### config.mk
export PLATFORM = ihp-sg13g2
export DESIGN_NAME = exmem_lsu
export DESIGN_NICKNAME = d
export VERILOG_FILES = /design/src/rtl/exmem_lsu.sv
export SDC_FILE = /design/constraint.sdc
export NUM_CORES = 1
export LEC_CHECK = 0
export BUFFER_PORTS_ARGS = -buffer_cell sg13g2_buf_2
export CORE_MARGIN = 20
export CORE_UTILIZATION = 33
export DETAILED_ROUTE_END_ITERATION = 12
export PLACE_DENSITY = 0.89
export SETUP_SLACK_MARGIN = 0.02
export SYNTH_ARGS = -nofsm -noshare
export SYNTH_HDL_FRONTEND = slang
export SYNTH_SLANG_ARGS = --single-unit
### constraint.sdc
create_clock -name clk -period 1.55 [get_ports clk]
set_clock_uncertainty 0.15 [all_clocks]
set_input_delay 0.0775 -clock clk [delete_from_list [all_inputs] [get_ports clk]]
set_output_delay 0.0775 -clock clk [all_outputs]
set_load 0.01 [all_outputs]
### src/rtl/exmem_lsu.sv
// rtl/exmem_lsu.sv - EX/MEM load/store unit: lane-select operand forwarding, dmem port and load-wait FSM.
// Optional stall-cycle performance counter enabled by defining EXMEM_LSU_PERF_EN.
module exmem_lsu #(
  parameter int DATA_W  = 64,
  parameter int ADDR_W  = 16,
  parameter int MEM_LAT = 2
) (
  input  logic              clk,
  input  logic              reset,
  input  logic [DATA_W-1:0] rA_data,
  input  logic [DATA_W-1:0] rB_data,
  input  logic              fwd_rA,
  input  logic              fwd_rB,
  input  logic [DATA_W-1:0] wb_data,
  input  logic [2:0]        wb_ppp,
  input  logic              wr_en,
  input  logic              mem_en,
  input  logic              mem_wr_en,
  input  logic [ADDR_W-1:0] imm_addr,
  input  logic              flush,
  output logic [DATA_W-1:0] alu_a,
  output logic [DATA_W-1:0] alu_b,
  output logic [ADDR_W-1:0] mem_addr,
  output logic [DATA_W-1:0] mem_wdata,
  output logic              mem_req,
  output logic              mem_we,
  output logic              stall,
  output logic              rd_sel,
  output logic              busy
`ifdef EXMEM_LSU_PERF_EN
  ,
  output logic [31:0]       stall_cycles
`endif
);

  localparam int H  = DATA_W / 2;
  localparam int NB = DATA_W / 8;

  localparam logic [0:0] S_IDLE = 1'b0;
  localparam logic [0:0] S_WAIT = 1'b1;

  localparam logic [3:0] LAT = 4'(MEM_LAT);

  logic [0:0]        state_q, state_d;
  logic [3:0]        cnt_q, cnt_d;
  logic [DATA_W-1:0] lane_mask;
  logic              is_load;
  logic              is_store;

  // Bit 0 is the MSB: "bits 0..H-1" is the upper half, byte 0 the most significant byte.
  always_comb begin
    lane_mask = '0;
    case (wb_ppp)
      3'b000: lane_mask = '1;
      3'b001: lane_mask = {{H{1'b1}}, {H{1'b0}}};
      3'b010: lane_mask = {{H{1'b0}}, {H{1'b1}}};
      3'b011: begin
        for (int b = 0; b < NB; b++) begin
          if ((b % 2) == 0) lane_mask[DATA_W-1-8*b -: 8] = 8'hFF;
        end
      end
      3'b100: begin
        for (int b = 0; b < NB; b++) begin
          if ((b % 2) == 1) lane_mask[DATA_W-1-8*b -: 8] = 8'hFF;
        end
      end
      default: lane_mask = '0;
    endcase
  end

  assign alu_a = fwd_rA ? ((rA_data & ~lane_mask) | (wb_data & lane_mask)) : rA_data;
  assign alu_b = fwd_rB ? ((rB_data & ~lane_mask) | (wb_data & lane_mask)) : rB_data;

  assign mem_wdata = alu_b;
  assign mem_addr  = imm_addr;

  assign is_load  = mem_en & wr_en & ~mem_wr_en;
  assign is_store = mem_en & mem_wr_en;

  // Reset is folded into the output decode so reset and flush give the same cycle.
  always_comb begin
    state_d = state_q;
    cnt_d   = cnt_q;
    stall   = 1'b0;
    mem_req = 1'b0;
    mem_we  = 1'b0;
    rd_sel  = 1'b0;
    if (reset || flush) begin
      state_d = S_IDLE;
      cnt_d   = 4'd0;
    end else begin
      case (state_q)
        S_IDLE: begin
          if (is_load) begin
            stall   = 1'b1;
            mem_req = 1'b1;
            rd_sel  = 1'b1;
            state_d = S_WAIT;
            cnt_d   = 4'd1;
          end else if (is_store) begin
            mem_req = 1'b1;
            mem_we  = 1'b1;
          end
        end
        S_WAIT: begin
          mem_req = 1'b1;
          rd_sel  = 1'b1;
          if (cnt_q == LAT) begin
            state_d = S_IDLE;
            cnt_d   = 4'd0;
          end else begin
            stall = 1'b1;
            cnt_d = cnt_q + 4'd1;
          end
        end
        default: begin
          state_d = S_IDLE;
          cnt_d   = 4'd0;
        end
      endcase
    end
  end

  always_ff @(posedge clk) begin
    if (reset) begin
      state_q <= S_IDLE;
      cnt_q   <= 4'd0;
    end else begin
      state_q <= state_d;
      cnt_q   <= cnt_d;
    end
  end

  assign busy = (state_q == S_WAIT);

`ifdef EXMEM_LSU_PERF_EN
  logic [31:0] stall_cycles_q;

  always_ff @(posedge clk) begin
    if (reset) begin
      stall_cycles_q <= 32'd0;
    end else if (stall && (stall_cycles_q != 32'hFFFF_FFFF)) begin
      stall_cycles_q <= stall_cycles_q + 32'd1;
    end
  end

  assign stall_cycles = stall_cycles_q;
`else
  // Counter and port are absent in the default build.
`endif

endmodule

==> summary.txt, run 1 <==
Outcome
  • Status: complete, no violations

Routing
  • Drt via density: 5.19
  • Wire length per cell: 36.1 um
  • Metal3 WL: 10200 um
  • Number of remaining DRC errors: 0
  • DRT antenna net count: 0
  • DR pass1 iterations: 4
  • Metal2 WL: 11600 um
  • First DRT Iteration DRCs: 190
  • Routed via count: 3168
  • WL final: 22000 um
  • Metal4 routed WL: 245 um

Finish
  • Commonest non-fill, non-tap cells in the layout: buf_2 (400), mux2_1 (117), buf_1 (17)
  • Layout cell share with drive strength beyond 1: 0.698
  • Final #Nets: 830
  • Commonest non-fill, non-tap cell in the layout: buf_2
  • Area Growth Syn to Fin: 79.9%
  • N_diodes: 0
  • Fin area: 6940 um2
  • Post-route insts no fill: 610
  • Fill cells: 596

STA
  • Max-slew violation count: 0
  • Slew @ Worst Pin: 0.241 ns
  • Hold Vio Cnt, Final: 0
  • RSZ-0062 raised after global routing: false
  • Highest clock rate: 0.807 GHz
  • Fin crit period: 1.24 ns
  • Final TNS setup: 0 ns
  • Slew margin rel.: 0.904
  • Final setup vio count: 0
  • Tcrit/Tclk final: 0.800
  • Max-fanout violation count: 0
  • Worst hold margin: 0.00501 ns

Clocking
  • CTS tree: built
  • H-Tree Depth: 1
  • Clock Latency Late Sink: 0.16 ns
  • CTS root buf: buf_4
  • Post-CTS sizing: 0
  • Post-CTS setup buffers: 0
  • Sink Count: 5
  • CTS Buf Count: 3
  • Clk buf depth: 2
  • Hold buffers post-CTS: 0

Placement
  • Port Buf Inserts: 399
  • Hpwl dp: 20500 um
  • Routability cong.: 0.697
  • Placed Cells: 606
  • DP Area: 6890 um2

Synthesis
  • Post-Syn Area: 3860 um2
  • Mean Syn Cell Area: 14.0 um2
  • Register area share after synthesis: 0.0635
  • Synth Instances: 275
  • Syn. warnings: 1
  • Synth cell types: 27
  • Top FF cell, synth: dfrbpq_1
  • Register bit count reported by yosys: 5

Pwr
  • Pleak: 315 nW
  • Logic pwr share: 0.756
  • Sw Share: 0.365
  • Sw power: 0.000426 W
  • Max VDD drop: 0.00249 V
  • Seq pwr share: 0.152
  • Clock share of power: 0.092
  • Pwr per Cell Area: 168 nW/um2
  • Cell-internal power: 0.000741 W

Die
  • Starting Density: 0.352
  • Top Ports: 432
  • Row count: 27
  • Tapcells: 0
  • Die Y-Extent: 148 um
  • Die extent in x: 148 um
  • Die area: 21900 um2
  • Core ar.: 11000 um2

Global routing
  • Largest net degree at the start of global routing: 9
  • Total GRT Usage: 0.128
  • Total congestion overflow: 0
  • First-pass GRT wire length: 29800 um
  • Vias in the first global route: 3409
  • Initial antenna violation count: 0

Worst hold path
  • Hold WC Path Type: in -> out

Critical path
  • Critical Path AT: 1.01 ns
  • Slowest stage delay, CP: 0.23 ns
  • Worst path top cell family by delay: buffers and inverters
  • Worst Path Required: 1.32 ns
  • CP dominant cell by count: buf_2
  • Crit Path Category: in -> out
  • CP bufs+invs: 3
  • Largest fanout on the critical path: 7
  • Crit start category: primary input
  • Critical Path Slowest Stage Cell: mux2_2
  • Critical path endpoint category: output port
  • Cell chain of the critical path: buf_2 > nand2b_2 > a21oi_2 > buf_1 > mux2_2 > buf_2

Run
  • Max cap viols: 0
==> cells in the mapped netlist, types with 2 or more instances <==
master,n,share of area
a21oi_1,5,0.012
a21oi_2,4,0.015
a221oi_1,3,0.011
buf_1,81,0.15
buf_4,6,0.023
buf_8,4,0.024
dfrbpq_1,5,0.064
inv_1,6,0.0085
mux2_1,117,0.55
mux2_2,12,0.062
nand2_1,4,0.0075
nand2_2,4,0.011
nand3_1,3,0.0071
nor2_1,2,0.0038
nor2b_1,3,0.0071
nor3_1,2,0.0047
o21ai_1,2,0.0047
or2_1,3,0.0071
==> per-stage QoR <==
step / power [W] / utilization / setup WS, ns
2_1_floorplan: 0.000607 / - / 0.562
3_3_place_gp: 0.00104 / 0.628 / 0.339
3_5_place_dp: 0.00106 / 0.628 / 0.302
4_1_cts: 0.00117 / 0.632 / 0.297
5_1_grt: 0.00123 / 0.632 / 0.220
6_report: 0.00117 / 0.632 / 0.310
==> per-layer routing <==
metal / vias to the layer above / part of all wire / global-route usage
Metal1: 1561 / - / -
Metal2: 1545 / 0.52 / 0.317
Metal3: 62 / 0.46 / 0.206
Metal4: 0 / 0.011 / 0.000213
Metal5: - / 0 / 0
==> state kept, by name, indices dropped and copies added, names as in the netlist <==
signal  flops
cnt_q       4
busy        1
==> area by class of cell <==
type / instances / area, um2 / share of cell area
multi-input cells: 171 / 2790 / 0.403
tie cells: 5 / 36.3 / 0.00523
inverters: 6 / 32.7 / 0.00471
repair buffers: 419 / 3780 / 0.545
clock buffers: 3 / 43.5 / 0.00628
clock inverters: 1 / 5.44 / 0.000785
flip-flops and latches: 5 / 245 / 0.0353
==> path summary, 6_finish.rpt <==
path | slack [ns] | to | depth (start not counted) | start
min | 0.005 | mem_addr[6] | 0 | imm_addr[6]
min reg2reg | 0.19 | cnt_q[3]$_SDFFE_PP0P_ | 2 | cnt_q[3]$_SDFFE_PP0P_
max reg2reg | 0.60 | busy$_SDFF_PP0_ | 3 | busy$_SDFF_PP0_
max | 0.31 | alu_b[63] | 6 | wb_ppp[2]
==> power groups by stage <==
stage | combinational, W | clock (W) | sequential (W)
3_3_place_gp | 0.000856 | 0 | 0.000179
4_1_cts | 0.000883 | 0.000108 | 0.000178
2_1_floorplan | 0.000428 | 0 | 0.000179
6_report | 0.000882 | 0.000107 | 0.000178
5_1_grt | 0.000935 | 0.000114 | 0.000178
3_5_place_dp | 0.000879 | 0 | 0.000179
==> kinds of logic (layout without fill, tap and decap cells) <==
family,after synthesis,in the layout,share of synthesized area
buffers and inverters,98,429,0.210
DFF,5,5,0.0635
muxes,129,129,0.612
and+or+nand+nor,27,27,0.0663
other,1,5,0.00188
AOI/OAI and AO/OA,15,15,0.0456
Power figures use the tool's default switching activity.
==> inputs of run 2 (changes only) <==
--- a/config.mk
+++ b/config.mk
@@ -7,9 +7,9 @@
 export LEC_CHECK = 0
 export BUFFER_PORTS_ARGS = -buffer_cell sg13g2_buf_2
 export CORE_MARGIN = 20
-export CORE_UTILIZATION = 33
+export CORE_UTILIZATION = 28
 export DETAILED_ROUTE_END_ITERATION = 12
-export PLACE_DENSITY = 0.89
+export PLACE_DENSITY = 0.8
 export SETUP_SLACK_MARGIN = 0.02
 export SYNTH_ARGS = -nofsm -noshare
 export SYNTH_HDL_FRONTEND = slang
==> constraint.sdc (replaced) <==
create_clock -name clk -period 1 [get_ports clk]
set_clock_uncertainty 0.15 [all_clocks]
set_input_delay 0.05 -clock clk [delete_from_list [all_inputs] [get_ports clk]]
set_output_delay 0.05 -clock clk [all_outputs]
set_load 0.01 [all_outputs]
==> run 2 against run 1 <==
Net effect: critical path depth is 1 higher; clock-buffer cell count unchanged; core utilization decreased by 1.9 points; clock power grew 55%.
==> summary.txt, run 2 (synthesis results as in run 1) <==
STA
  • Worst hold margin: 0.0689 ns
  • Final setup vio count: 0
  • RSZ-0062 raised after global routing: true
  • Max-slew violation count: 0
  • Highest clock rate: 1.00 GHz
  • Fin crit period: 1.00 ns
  • Slew margin rel.: 0.932
  • Final TNS setup: 0 ns
  • Hold Vio Cnt, Final: 0
  • Slew @ Worst Pin: 0.169 ns
  • Max-fanout violation count: 0
  • Tcrit/Tclk final: 1.00

Placement
  • Hpwl dp: 20500 um
  • Routability cong.: 0.657
  • Port Buf Inserts: 399

Worst hold path
  • Hold Crit Start: flush
  • Hold WC Path Type: in -> reg
  • WHS Endpoint: cnt_q[2]$_SDFFE_PP0P_
  • Hold Path Stages: 3

Finish
  • Max reg flops: 4
  • Largest Register: cnt_q
  • Fill cells: 711
  • Layout cell share with drive strength beyond 1: 0.707
  • Commonest non-fill, non-tap cells in the layout: buf_2 (390), mux2_1 (117), buf_8 (26)
  • Final #Nets: 878
  • Area Growth Syn to Fin: 111%
  • N_diodes: 0
  • Commonest non-fill, non-tap cell in the layout: buf_2

Critical path
  • Critical Path Slowest Stage Cell: mux2_2
  • Slowest stage delay, CP: 0.20 ns
  • Critical Path AT: 0.80 ns
  • R2R Setup Slk: 0.05 ns
  • Crit Path Category: in -> out
  • Worst Path Required: 0.80 ns
  • Crit start category: primary input
  • Largest fanout on the critical path: 8
  • CP bufs+invs: 4
  • R2r endpoint: cnt_q[0]$_SDFFE_PP0P_
  • R2R cell count: 5
  • Worst path top cell family by delay: buffers and inverters
  • Cell chain of the critical path: buf_16 > nand2b_2 > a21oi_2 > buf_8 > buf_16 > mux2_2 > buf_8
  • Reg2reg start: busy$_SDFF_PP0_
  • Critical path endpoint category: output port

Routing
  • First DRT Iteration DRCs: 150
  • Metal3 WL: 10300 um
  • Routed via count: 3440
  • Number of remaining DRC errors: 0
  • Metal2 WL: 13700 um
  • DR pass1 iterations: 4
  • DRT antenna net count: 0
  • WL final: 24600 um
  • Drt via density: 5.23
  • Metal4 routed WL: 677 um
  • Wire length per cell: 37.4 um

Die
  • Row count: 30
  • Die extent in x: 157 um
  • Die area: 24800 um2
  • Starting Density: 0.290
  • Die Y-Extent: 157 um
  • Tapcells: 0
  • Top Ports: 432
  • Core ar.: 13300 um2

Clocking
  • CTS Buf Count: 3
  • H-Tree Depth: 1
  • Clock Latency Late Sink: 0.16 ns
  • CTS root buf: buf_4
  • CTS tree: built
  • Clk buf depth: 2
  • Worst-path clk slew: 0.03 ns
  • Sink Count: 5

Global routing
  • Largest net degree at the start of global routing: 9
  • Vias in the first global route: 3492
  • Metal2 Track Usage GR: 0.314
  • Most Used Layer, Global Route: Metal2
  • First-pass GRT wire length: 31300 um
  • Total congestion overflow: 0
  • Total GRT Usage: 0.120
  • Grt Metal3 use: 0.179
  • Metal4 global-route usage: 0.00394
  • Initial antenna violation count: 0

Pwr
  • Max VDD drop: 0.00425 V
  • Pwr per Cell Area: 252 nW/um2
  • Clock share of power: 0.081
  • Cell-internal power: 0.00133 W
  • Sw power: 0.000720 W
  • Sw Share: 0.351
  • Pleak: 411 nW
  • Logic pwr share: 0.784
  • Seq pwr share: 0.135

Outcome
  • Status: complete, no violations

Run
  • Max cap viols: 0
run 2: routing by layer:
| layer | part of all wire | vias to the layer above |
|---|---|---|
| Metal2 | 0.56 | 1681 |
| Metal3 | 0.42 | 100 |
| Metal1 | - | 1659 |
| Metal4 | 0.027 | 0 |
| Metal5 | 0 | - |
run 2: power groups by stage:
| stage | registers (W) | clock network [W] | logic (W) |
|---|---|---|---|
| floorplan | 0.000277 | 0 | 0.000663 |
| global placement | 0.000278 | 0 | 0.00138 |
| detailed placement | 0.000278 | 0 | 0.00141 |
| CTS | 0.000276 | 0.000173 | 0.00150 |
| global route | 0.000277 | 0.000186 | 0.00170 |
| finish | 0.000277 | 0.000166 | 0.00161 |
run 2: how the worst max path moves through the flow:
stage	from	slack, ns	cells past startpoint	to
3_5_place_dp	wb_ppp[0]	-0.04	7	alu_a[24]
4_1_cts	cnt_q[2]$_SDFFE_PP0P_	-0.0009	4	stall
3_3_place_gp	wb_ppp[0]	-0.03	7	alu_a[28]
5_1_grt	cnt_q[2]$_SDFFE_PP0P_	-0.04	4	stall
6_report	wb_ppp[2]	0.0004	7	alu_b[9]
2_1_floorplan	busy$_SDFF_PP0_	0.06	4	busy$_SDFF_PP0_
run 2: through the flow:
stage	std cells	worst slack (ns)	utilization	power, W	cell area (um2)
2_1_floorplan	279	0.0644	-	0.000941	3890
3_3_place_gp	617	-0.0281	0.537	0.00166	7140
3_5_place_dp	617	-0.0389	0.537	0.00168	7140
4_1_cts	650	-0.000890	0.580	0.00195	7710
5_1_grt	658	-0.0374	0.613	0.00216	8140
6_report	658	0.000400	0.613	0.00205	8140
run 2: final cells by class:
class / count / area [um2] / share of cell area
inverters: 6 / 41.7 / 0.00513
repair buffers: 467 / 4930 / 0.606
clock buffers: 3 / 43.5 / 0.00535
multi-input cells: 171 / 2830 / 0.347
clock inverters: 1 / 5.44 / 0.000669
tie cells: 5 / 36.3 / 0.00446
flip-flops and latches: 5 / 254 / 0.0312
run 2: what timing repair did:
item / CTS / global route
pin swaps: 6 / 5
hold buffers: 16 / 0
setup buffers: 13 / 8
endpoints found under the setup margin: 71 / 122
hold endpoints to repair: 16 / 0
resized for setup: 22 / 36
run 2: worst register-to-register path, delay by kind of cell, from the launching register on:
kind / cells / stage delay [ns]
flops: 1 / 0.20
simple gates: 2 / 0.23
buf+inv: 3 / 0.23
==> inputs of run 3 (changes only) <==
--- a/config.mk
+++ b/config.mk
@@ -9,7 +9,7 @@
 export CORE_MARGIN = 20
 export CORE_UTILIZATION = 28
 export DETAILED_ROUTE_END_ITERATION = 12
-export PLACE_DENSITY = 0.8
+export PLACE_DENSITY = 0.77
 export SETUP_SLACK_MARGIN = 0.02
 export SYNTH_ARGS = -nofsm -noshare
 export SYNTH_HDL_FRONTEND = slang
==> run 3 against run 2 <==
Net effect: the run now ends with setup timing unresolved; maximum frequency is 2.1% lower; largest power group unchanged; combinational power is 3% lower; core utilization is 1.5 points lower; largest cell class unchanged; wire length is 5.7% lower; critical path depth is 3 lower; non-clock buffer count is 6 lower.
==> summary.txt, run 3 (synthesis results as in run 1) <==
Critical path
  • Worst setup path startpoint: cnt_q[3]$_SDFFE_PP0P_
  • Crit Path Category: reg -> out
  • Reg2reg start: cnt_q[3]$_SDFFE_PP0P_
  • Critical Path AT: 0.82 ns
  • Largest fanout on the critical path: 4
  • Critical path endpoint category: output port
  • Worst Path Required: 0.80 ns
  • Crit start category: flip-flop

Routing
  • DR pass1 iterations: 6
  • WL final: 23200 um
  • Metal4 routed WL: 369 um
  • Wire length per cell: 35.6 um
  • Routed via count: 3315
  • First DRT Iteration DRCs: 136
  • Metal2 WL: 12900 um
  • Metal3 WL: 9930 um
  • Number of remaining DRC errors: 0
  • Drt via density: 5.08
  • DRT antenna net count: 0

Die
  • Core ar.: 13300 um2
  • Die Y-Extent: 157 um
  • Top Ports: 432
  • Tapcells: 0
  • Die extent in x: 157 um
  • Starting Density: 0.290
  • Die area: 24800 um2
  • Row count: 30

Pwr
  • Pleak: 423 nW
  • Pwr per Cell Area: 252 nW/um2
  • Max VDD drop: 0.0134 V

Global routing
  • Vias in the first global route: 3421
  • First-pass GRT wire length: 29900 um
  • Total congestion overflow: 0
  • Largest net degree at the start of global routing: 9
  • Total GRT Usage: 0.114
  • Initial antenna violation count: 0

Finish
  • Post-route insts no fill: 652
  • Final Util: 0.598
  • Final #Nets: 872
  • Largest Register: cnt_q
  • Area taken by multi-input logic gates: 2810 um2
  • Layout cell share with drive strength beyond 1: 0.709
  • Area Growth Syn to Fin: 106%
  • Max reg flops: 4
  • FF/Latch Area: 250 um2
  • N_diodes: 0
  • Commonest non-fill, non-tap cells in the layout: buf_2 (399), mux2_1 (116), buf_8 (19)
  • Commonest non-fill, non-tap cell in the layout: buf_2
  • Fill cells: 704

Placement
  • Pre-CTS setup slack: -0.0571 ns
  • Port Buf Inserts: 399
  • Placed Cells: 621
  • Routability cong.: 0.664
  • Hpwl dp: 19700 um

STA
  • Final setup vio count: 2
  • Tcrit/Tclk final: 1.02
  • Slew margin rel.: 0.916
  • Slew @ Worst Pin: 0.211 ns
  • Hold Vio Cnt, Final: 0
  • Max-slew violation count: 0
  • Highest clock rate: 0.979 GHz
  • Fin crit period: 1.02 ns
  • Max-fanout violation count: 0
  • Slack of the critical path: -0.0211 ns
  • RSZ-0062 raised after global routing: true

Worst hold path
  • Hold Crit Start: wr_en
  • Hold WC Path Type: in -> reg

Outcome
  • Failing checks: setup timing
  • Status: finished, violations left

Run
  • Max cap viols: 0

Clocking
  • CTS root buf: buf_4
  • Worst-path clk slew: 0.03 ns
  • Clk buf depth: 2
  • CTS Buf Count: 3
  • CTS tree: built
  • Clock Latency Late Sink: 0.16 ns
  • Sink Count: 5
  • H-Tree Depth: 1
[run 3: cell count changes in the layout (fill, tap and decap cells not counted), moves of 2 or more]
| cell | previous run | this run |
|---|---|---|
| buf_1 | 24 | 16 |
| dfrbpq_1 | 0 | 2 |
| dfrbpq_2 | 5 | 3 |
| buf_8 | 26 | 19 |
| buf_2 | 390 | 399 |
[run 3: final cells by class]
class / count / area share
inverter: 6 / 0.00457
clock buffer: 3 / 0.00548
multi-input combinational: 171 / 0.354
sequential: 5 / 0.0315
clock inverter: 1 / 0.000685
tie: 5 / 0.00457
timing repair buffer: 461 / 0.599
[run 3: final timing paths]
check / to / slack, ns / cells after the start
max: stall / -0.02 / 4
min: busy$_SDFF_PP0_ / 0.03 / 3
max reg2reg: cnt_q[0]$_SDFFE_PP0P_ / 0.12 / 4
min reg2reg: cnt_q[3]$_SDFFE_PP0P_ / 0.18 / 2
[run 3: stage by stage]
stage / power (W) / TNS [ns] / area (um2) / hold WS (ns)
finish: 0.00200 / -0.0243 / 7940 / 0.0299
global route: 0.00210 / -3.14 / 7940 / 0.0442
CTS: 0.00194 / -0.218 / 7690 / 0.0180
detailed placement: 0.00167 / -1.41 / 7120 / -0.0500
global placement: 0.00164 / -0.926 / 7120 / -0.0500
floorplan: 0.000941 / 0 / 3890 / 0.0169
[run 3: worst max-delay path, cell delays in order, from the launching register on]
cell,delay (ns)
dfrbpq_2,0.19
or2_1,0.12
nor3_2,0.14
a221oi_1,0.10
buf_2,0.11
[run 3: layer usage]
| layer | track usage | part of all wire |
|---|---|---|
| Metal3 | 0.173 | 0.43 |
| Metal4 | 0 | 0.016 |
| Metal2 | 0.298 | 0.56 |
| Metal5 | 0 | 0.0010 |
[run 3: what timing repair did]
| action | 4_1_cts | 5_1_grt |
|---|---|---|
| setup buffers | 5 | 6 |
| endpoints found under the setup margin | 122 | 142 |
| gates resized for setup | 22 | 28 |
| endpoints found under the hold margin | 16 | 0 |
| hold buffers | 16 | 0 |
| pin swaps | 4 | 9 |
[run 3: power by group]
group / total (W) / switching (W) / internal (W)
Sequential: 0.000276 / 0.00000170 / 0.000274
Clock: 0.000167 / 0.0000550 / 0.000112
Combinational: 0.00156 / 0.000644 / 0.000912
Total: 0.00200 / 0.000701 / 0.00130
